==> src/rtl/l1_window_fetch_if.sv <==
// Bus bundle for the layer-1 window fetch stage: CU handshake,
// feature-memory read port and the loaded window with its position.
interface l1_window_fetch_if #(
    parameter int DATA_W = 8,
    parameter int IMG_W  = 8,
    parameter int IMG_H  = 8,
    parameter int K      = 3,
    parameter int ADDR_W = 8
);
    localparam int RW = (IMG_H > 1) ? $clog2(IMG_H) : 1;
    localparam int CW = (IMG_W > 1) ? $clog2(IMG_W) : 1;

    logic                    start;
    logic                    done;
    logic                    busy;
    logic                    mem_rd_en;
    logic [ADDR_W-1:0]       mem_addr;
    logic [DATA_W-1:0]       mem_rdata;
    logic [K*K*DATA_W-1:0]   window_flat;
    logic [RW-1:0]           win_row;
    logic [CW-1:0]           win_col;
    logic                    last_win;

    modport master (
        output start, mem_rdata,
        input  done, busy, mem_rd_en, mem_addr,
        input  window_flat, win_row, win_col, last_win
    );

    modport slave (
        input  start, mem_rdata,
        output done, busy, mem_rd_en, mem_addr,
        output window_flat, win_row, win_col, last_win
    );
endinterface

==> src/rtl/l1_window_fetch.sv <==
// Layer-1 memory-read stage: loads one KxK window per CU start into a
// register buffer and steps the window position in raster order.
module l1_window_fetch #(
    parameter int DATA_W    = 8,
    parameter int IMG_W     = 8,
    parameter int IMG_H     = 8,
    parameter int K         = 3,
    parameter int ADDR_W    = 8,
    parameter int BASE_ADDR = 0
) (
    input logic clk,
    input logic rst,
    l1_window_fetch_if.slave bus
);
    localparam int RW  = (IMG_H > 1) ? $clog2(IMG_H) : 1;
    localparam int CW  = (IMG_W > 1) ? $clog2(IMG_W) : 1;
    localparam int KW  = (K > 1) ? $clog2(K) : 1;
    localparam int NW  = K * K;
    localparam int KKW = (NW > 1) ? $clog2(NW) : 1;

    localparam logic [RW-1:0]  ROW_LAST = RW'(IMG_H - K);
    localparam logic [CW-1:0]  COL_LAST = CW'(IMG_W - K);
    localparam logic [KW-1:0]  IJ_LAST  = KW'(K - 1);
    localparam logic [KKW-1:0] K_LAST   = KKW'(NW - 1);

    typedef enum logic [1:0] {
        IDLE,
        FETCH,
        DRAIN,
        DONE
    } state_t;

    state_t               state;
    logic [RW-1:0]        row;
    logic [CW-1:0]        col;
    logic [KW-1:0]        ri, rj;
    logic [KW-1:0]        ni, nj;
    logic [KKW-1:0]       k;
    logic [KKW-1:0]       cap_k;
    logic                 cap_v;
    logic                 done_q;
    logic                 busy_q;
    logic                 rd_en_q;
    logic [ADDR_W-1:0]    addr_q;
    logic [NW*DATA_W-1:0] win_q;

    function automatic logic [ADDR_W-1:0] rd_addr(
        input logic [KW-1:0] i,
        input logic [KW-1:0] j
    );
        logic [ADDR_W-1:0] r;
        logic [ADDR_W-1:0] c;
        r = ADDR_W'(row) + ADDR_W'(i);
        c = ADDR_W'(col) + ADDR_W'(j);
        return ADDR_W'(BASE_ADDR) + r * ADDR_W'(IMG_W) + c;
    endfunction

    // Next (i,j) inside the window, row-major
    always_comb begin
        ni = ri;
        nj = rj + 1'b1;
        if (rj == IJ_LAST) begin
            ni = ri + 1'b1;
            nj = '0;
        end
    end

    always_ff @(posedge clk) begin
        if (rst) begin
            state   <= IDLE;
            row     <= '0;
            col     <= '0;
            ri      <= '0;
            rj      <= '0;
            k       <= '0;
            cap_k   <= '0;
            cap_v   <= 1'b0;
            done_q  <= 1'b0;
            busy_q  <= 1'b0;
            rd_en_q <= 1'b0;
            addr_q  <= '0;
            win_q   <= '0;
        end else begin
            // Read data arrives one cycle after the strobe
            cap_v <= rd_en_q;
            cap_k <= k;
            if (cap_v)
                win_q[int'(cap_k)*DATA_W +: DATA_W] <= bus.mem_rdata;

            unique case (state)
                IDLE: begin
                    if (bus.start) begin
                        state   <= FETCH;
                        busy_q  <= 1'b1;
                        rd_en_q <= 1'b1;
                        ri      <= '0;
                        rj      <= '0;
                        k       <= '0;
                        addr_q  <= rd_addr('0, '0);
                    end
                end
                FETCH: begin
                    if (k == K_LAST) begin
                        state   <= DRAIN;
                        rd_en_q <= 1'b0;
                        addr_q  <= '0;
                    end else begin
                        k      <= k + 1'b1;
                        ri     <= ni;
                        rj     <= nj;
                        addr_q <= rd_addr(ni, nj);
                    end
                end
                DRAIN: begin
                    state  <= DONE;
                    busy_q <= 1'b0;
                    done_q <= 1'b1;
                end
                DONE: begin
                    if (!bus.start) begin
                        state  <= IDLE;
                        done_q <= 1'b0;
                        if (col == COL_LAST) begin
                            col <= '0;
                            row <= (row == ROW_LAST) ? '0 : row + 1'b1;
                        end else begin
                            col <= col + 1'b1;
                        end
                    end
                end
                default: state <= IDLE;
            endcase
        end
    end

    assign bus.done        = done_q;
    assign bus.busy        = busy_q;
    assign bus.mem_rd_en   = rd_en_q;
    assign bus.mem_addr    = addr_q;
    assign bus.window_flat = win_q;
    assign bus.win_row     = row;
    assign bus.win_col     = col;
    assign bus.last_win    = (row == ROW_LAST) && (col == COL_LAST);
endmodule
==> src/flat_wrapper.sv <==
// flat-port wrapper written by rule: the top's interface ports become plain ports
module l1_window_fetch_flat 
#(
    parameter int DATA_W    = 8,
    parameter int IMG_W     = 8,
    parameter int IMG_H     = 8,
    parameter int K         = 3,
    parameter int ADDR_W    = 8,
    parameter int BASE_ADDR = 0
)
  (clk, rst, bus_start, bus_mem_rdata, bus_done, bus_busy, bus_mem_rd_en, bus_mem_addr, bus_window_flat, bus_win_row, bus_win_col, bus_last_win);
  l1_window_fetch_if #(.DATA_W(DATA_W), .IMG_W(IMG_W), .IMG_H(IMG_H), .K(K), .ADDR_W(ADDR_W)) bus_i ();
  input logic clk;
  input logic rst;
  input wire logic [$bits(bus_i.start)-1:0] bus_start;
  input wire logic [$bits(bus_i.mem_rdata)-1:0] bus_mem_rdata;
  output wire logic [$bits(bus_i.done)-1:0] bus_done;
  output wire logic [$bits(bus_i.busy)-1:0] bus_busy;
  output wire logic [$bits(bus_i.mem_rd_en)-1:0] bus_mem_rd_en;
  output wire logic [$bits(bus_i.mem_addr)-1:0] bus_mem_addr;
  output wire logic [$bits(bus_i.window_flat)-1:0] bus_window_flat;
  output wire logic [$bits(bus_i.win_row)-1:0] bus_win_row;
  output wire logic [$bits(bus_i.win_col)-1:0] bus_win_col;
  output wire logic [$bits(bus_i.last_win)-1:0] bus_last_win;
  assign bus_i.start = bus_start;
  assign bus_i.mem_rdata = bus_mem_rdata;
  assign bus_done = bus_i.done;
  assign bus_busy = bus_i.busy;
  assign bus_mem_rd_en = bus_i.mem_rd_en;
  assign bus_mem_addr = bus_i.mem_addr;
  assign bus_window_flat = bus_i.window_flat;
  assign bus_win_row = bus_i.win_row;
  assign bus_win_col = bus_i.win_col;
  assign bus_last_win = bus_i.last_win;
  l1_window_fetch #(.DATA_W(DATA_W), .IMG_W(IMG_W), .IMG_H(IMG_H), .K(K), .ADDR_W(ADDR_W), .BASE_ADDR(BASE_ADDR)) u_core (.clk(clk), .rst(rst), .bus(bus_i));
endmodule
==> config.mk <==
export PLATFORM = asap7
export DESIGN_NAME = l1_window_fetch_flat
export DESIGN_NICKNAME = d
export VERILOG_FILES = /design/src/rtl/l1_window_fetch_if.sv /design/src/rtl/l1_window_fetch.sv /design/src/flat_wrapper.sv
export SDC_FILE = /design/constraint.sdc
export NUM_CORES = 1
export LEC_CHECK = 0
export BUFFER_PORTS_ARGS = -buffer_cell BUFx4_ASAP7_75t_R
export CAP_MARGIN = 30
export CELL_PAD_IN_SITES_DETAIL_PLACEMENT = 1
export CELL_PAD_IN_SITES_GLOBAL_PLACEMENT = 1
export CORE_MARGIN = 0.75
export CORE_UTILIZATION = 40
export CORNER = TC
export DETAILED_ROUTE_END_ITERATION = 6
export PLACE_DENSITY = 0.83
export SYNTH_ARGS = -nofsm -noshare
export SYNTH_HDL_FRONTEND = slang
export SYNTH_SLANG_ARGS = --single-unit
export TNS_END_PERCENT = 20
==> constraint.sdc <==
# times in ps, capacitances in fF
create_clock -name clk -period 520 [get_ports clk]
set_input_delay 104 -clock clk [delete_from_list [all_inputs] [get_ports clk]]
set_output_delay 104 -clock clk [all_outputs]
set_load 5 [all_outputs]
# After elaboration in Yosys (flattened, before gate mapping)
# Index checks and enable logic that the tools add are counted.
[totals] wordCells=76 out_inout_bits=90 register_bits=104 in_bits=11
[classes] n_reduce_logical=13 eq_ne=11 shift=2 muxes=26 bitwise=1 addsub=10
[op_table] operator="$bwmux 72" n=1
[op_table] operator="$shift 8x33->72 const A" n=1
[op_table] operator="$shiftx 8x33->72" n=1
[op_table] operator="$neg 7->33" n=1
[op_table] operator="$mux 2" n=8
[op_table] operator="$mux 8" n=2
[op_table] operator="$pmux 8 s2" n=1
[op_table] operator="$reduce_and 3->1" n=4
[op_table] operator="$add 3x2->4" n=2
[op_table] operator="$add 8x8->8" n=1
[op_table] operator="$mux 4" n=2
[op_table] operator="$pmux 2 s2" n=2
[op_table] operator="$pmux 2 s4" n=1
[op_table] operator="$pmux 4 s2" n=1
[op_table] operator="$reduce_and 2->1" n=4
[op_table] operator="$add 6x3->7" n=1
[op_table] operator="$add 3x1->3 const B" n=2
[op_table] operator="$eq 2x2->1 const B" n=3
[op_table] operator="$eq 3x3->1 const B" n=2
[op_table] operator="$mux 3" n=2
[op_table] operator="$ne 2x2->1 const B" n=3
[op_table] operator="$pmux 1 s2" n=3
[op_table] operator="$reduce_bool 2->1" n=3
[op_table] operator="$add 2x1->2 const B" n=2
[op_table] operator="8 further kinds" n=10

# Longest topological paths before layout
[logic_depth] depth_word=6 mapped_depth=9 depth_no_buf=9

# Least setup slack after synthesis
# Ideal clock, no wire load.
[synth_timing] kind="register to register" from="reg u_core.rj[1]" to="reg u_core.addr_q[5] (netlist: u_core.bus.mem_addr[5])" synth_period_minus_slack_ps=369.9 t_required_ps=500.0 arrival_time_ps=349.9 setup_time_ps=20.0 path_slack_ps=150.1 path_stages_with_launch=10 path_cell_list="DFFHQNx1 > INVx1 > NAND2x1 > XNOR2x2 > OR2x2 > FAx1 > AND3x1 > FAx1 > OA211x2 > AOI211x1"
[synth_via] elab_chain_len=6 elab_cells_between_ends=9 cone_classes="add/sub (4); eq/ne (1); mux (4)"
[synth_rtl] item="start, declared" line="l1_window_fetch.sv:36" rtl="logic [KW-1:0] ri, rj;"
[synth_rtl] item="start signal, assigned" line="l1_window_fetch.sv:110" rtl="rj <= nj;"
[synth_rtl] item="$add 2x1->2 or $eq 2x2->1 (tied branches)" line="l1_window_fetch.sv:61, l1_window_fetch.sv:62"
[synth_rtl] item="$mux 2" line="l1_window_fetch.sv:62" rtl="if (rj == IJ_LAST) begin"
[synth_rtl] item="$add 3x2->4 (on tied branches)" line="l1_window_fetch.sv:54, l1_window_fetch.sv:53"
[synth_rtl] item="$add 8x8->8 (*)" line="l1_window_fetch.sv:55" rtl="return ADDR_W'(BASE_ADDR) + r * ADDR_W'(IMG_W) + c;"
[synth_rtl] item="$mux 8 (*)" line="l1_window_fetch.sv:103" rtl="if (k == K_LAST) begin"
[synth_rtl] item="$pmux 8 s2 (*)" line="l1_window_fetch.sv:90" rtl="unique case (state)"
[synth_rtl] item="end signal, assigned" line="l1_window_fetch.sv:99" rtl="addr_q <= rd_addr('0, '0);"
[synth_rtl] item="end signal, assigned" line="l1_window_fetch.sv:111" rtl="addr_q <= rd_addr(ni, nj);"
[synth_rtl] item="end, declared" line="l1_window_fetch.sv:44" rtl="logic [ADDR_W-1:0] addr_q;"
# Every way passes the cells marked *; elsewhere a longest branch is shown, timed or not.
# A chain may end at the register's enable or synchronous reset.

# Final worst setup path
# Same ends and word-level chain as after synthesis.

==> impl_metrics.py <==
metrics = {
    "clock_network": {
        "root_buffer": "BUFx4",
        "cts_buffers": 9,
        "clk_path_buf_depth": 2,
        "cts_repair_resize_count": 0,
        "cts_num_sinks": 103,
        "clock_latency_ps": 67,
        "postCtsSetupBuffers": 0,
        "cts-htree-levels": 3,
        "tritoncts": "done",
        "path_clk_slew_ps": 29,
        "holdBufCountCts": 0,
    },
    "sta": {
        "worst_pin_slew_ps": 139,
        "maxSlewViolCount": 0,
        "fin_skew_ps": 4.63,
        "setup-tns-final_ps": 0,
        "grt_setup_unrepaired": "false",
        "setup_viol": 0,
        "report.final.hold_viol_count": 0,
        "max-slew-margin-rel": 0.566,
        "period_minus_slack_ps": 404,
        "fin_crit_sh": 0.778,
        "fmax_mhz": 2470,
    },
    "critical_path": {
        "worstSetupStartpointType": "register",
        "critPathCaptureType": "register",
        "critPathRequiredTime_ps": 575,
        "max_stage_delay_ps": 71,
        "cp_common_cell": "FAx1",
        "cpMaxStageDelayCell": "DFFHQNx1",
        "worstSetupPathType": "register to register",
        "crit_chain": "INVx1 > NAND2x1 > XNOR2x2 > OR2x2 > FAx1 > AND3x1 > FAx1 > OA211x2 > AOI211x1",
        "path_max_fanout": 5,
        "critical_path_arrival_ps": 460,
    },
    "pwr": {
        "power_density_nw_per_um2": 5280,
        "seq_power_share": 0.574,
        "pwr-share-clk": 0.336,
        "power_frac_comb": 0.090,
        "peakVddDrop_uv": 2150,
        "leakage_nw": 84.4,
        "power_switching_mw": 0.107,
        "swShare": 0.253,
        "p_int_mw": 0.315,
    },
    "cells_and_area": {
        "finalNetCount": 619,
        "layout-drive-gt1-share": 0.411,
        "diodes": 0,
        "design_area_um2": 79.9,
        "utilization": 0.486,
        "syn_to_final_growth_pct": 18.6,
        "layout_common_cells": "108 x BUFx4, 103 x DFFHQNx1, 102 x INVx1",
        "layout_commonest_cell": "BUFx4",
    },
    "floorplanning": {
        "ios": 101,
        "fp.dieH_um": 14.5,
        "start_util": 0.409,
        "die_x_um": 14.5,
        "core_um2": 164,
        "rows": 47,
        "die_area_um2": 210,
    },
    "yosys": {
        "ys_top_cells_by_area": "DFFHQNx1 45%, OA211x2 13%, NAND2x1 10%",
        "yosysWarnings": 1,
        "yosysSeqAreaShare": 0.446,
        "avgSynthCellArea_um2": 0.128,
        "syn_area_um2": 67.3,
        "synth_top_area_cell": "DFFHQNx1",
        "syn_inst": 528,
        "synth-seq-cells": 103,
        "synth.top_cell.area_share": 0.446,
        "syn_nets": 542,
        "yosysUniqueCellTypes": 36,
    },
    "routing": {
        "wl_per_cell_um": 1.98,
        "ant_nets": 0,
        "wirelength_um": 1390,
        "drt_iter0_markers": 108,
        "drc": 0,
        "first_pass_iters": 3,
        "via_count": 4590,
        "via_per_inst": 6.52,
    },
    "place": {
        "hpwlAfterDp_um": 1040,
        "place_congestion": 0.532,
        "post_dp_cell_area_um2": 77.5,
        "portBuffers": 99,
    },
    "global_route": {
        "grt_max_degree": 50,
        "grt_overflow": 0,
        "grt_pass1_vias": 4453,
        "grt_pass1_wl_um": 2200,
        "grt_use_total": 0.0819,
    },
    "status": {
        "status": "complete, no violations",
    },
    "hold_path": {
        "hp-class": "register to register",
    },
    "run": {
        "maxCapViolCount": 0,
    },
}
## cell usage after synthesis
master,number
TIELOx1,1
AND5x1,2
AO221x1,2
BUFx2,18
INVx3,1
NOR3x1,1
OR4x2,1
OA31x2,2
OAI21x1,1
BUFx6f,1
OR5x1,1
NAND2x2,1
AND4x1,5
OA21x2,15
AO32x1,4
AOI211x1,1
BUFx4f,3
NOR2x1,13
NAND2x1,79
OAI22x1,3
AOI21x1,1
OR3x1,12
AND3x1,10
FAx1,3
AO22x1,1
AND2x2,23
XNOR2x2,9
OA211x2,73
DFFHQNx1,103
XOR2x2,2
INVx1,103
AO21x1,9
OR4x1,5
BUFx3,12
OR2x2,6
NOR2x2,1
## power groups by stage
stage	clock network [mW]	logic, mW	registers (mW)
finish	0.142	0.0379	0.242
global route	0.151	0.0397	0.242
CTS	0.144	0.0382	0.242
detailed placement	0	0.0380	0.252
global placement	0	0.0377	0.252
floorplan	0	0.0307	0.250
## layer usage
layer / global-route usage / vias to the layer above / share of wire / routed length, um
M1: - / 1853 / - / -
M2: 0.181 / 2484 / 0.41 / 565
M3: 0.166 / 193 / 0.49 / 687
M4: 0.0294 / 60 / 0.072 / 100
M5: 0.0222 / 0 / 0.029 / 40
M6: 0 / 0 / 0 / 0
M7: 0 / - / 0 / 0
## cell type report
class,count,area (um^2)
fillers,1090,84.6
flip-flops and latches,103,30.0
multi-input cells,286,29.8
repair buffers,100,10.2
inverters,104,4.59
well taps,94,2.74
clock buffers,12,1.55
clock inverters,4,0.816
tie cells,1,0.0437
## sequential cells by signal, summed over array words and instances, names as in the netlist
signal                  count
u_core.bus.mem_rd_en        1
u_core.cap_k                4
u_core.rj                   2
u_core.bus.busy             1
u_core.bus.win_col          3
u_core.bus.window_flat     72
u_core.bus.done             1
u_core.bus.win_row          3
u_core.state                2
u_core.cap_v                1
u_core.bus.mem_addr         7
u_core.k                    4
u_core.ri                   2
## metrics by stage
step	power [mW]	hold slack, ps	setup slack [ps]	instances
after detailed placement	0.290	55.3	120	688
after global placement	0.290	54.5	141	688
after CTS	0.424	51.6	117	704
after floorplan	0.281	53.2	150	528
final	0.421	51.1	116	704
after global routing	0.432	53.4	106	704
## final timing paths
path | from | to | slack, ps | cells after the start
max reg2reg | u_core.rj[1]$_SDFFE_PP0P_ | u_core.bus.mem_addr[5]$_SDFFE_PP0P_ | 116 | 9
max | u_core.rj[1]$_SDFFE_PP0P_ | u_core.bus.mem_addr[5]$_SDFFE_PP0P_ | 116 | 9
min | u_core.bus.mem_rd_en$_SDFFE_PP0P_ | u_core.cap_v$_SDFF_PP0_ | 51 | 1
min reg2reg | u_core.bus.mem_rd_en$_SDFFE_PP0P_ | u_core.cap_v$_SDFF_PP0_ | 51 | 1
## logic make-up after synthesis
group                    Yosys count  synth area share
flip-flops                       103             0.446
XOR/XNOR                          11            0.0262
AO/OA/AOI/OAI                    112             0.193
adder cells (fa/ha/maj)            3           0.00909
other                              1          0.000649
AND/OR/NAND/NOR                  160             0.215
buffers and inverters            138             0.110
## worst max-delay path: cells and delay by family, from the launching register on
family / cells / cell delay (ps)
XOR/XNOR: 1 / 44
buffers and inverters: 1 / 20
flip-flops: 1 / 71
AND/OR/NAND/NOR: 3 / 95
AO/OA/AOI/OAI: 2 / 52
adder cells (fa/ha/maj): 2 / 109
(Power assumes the default switching activity.)
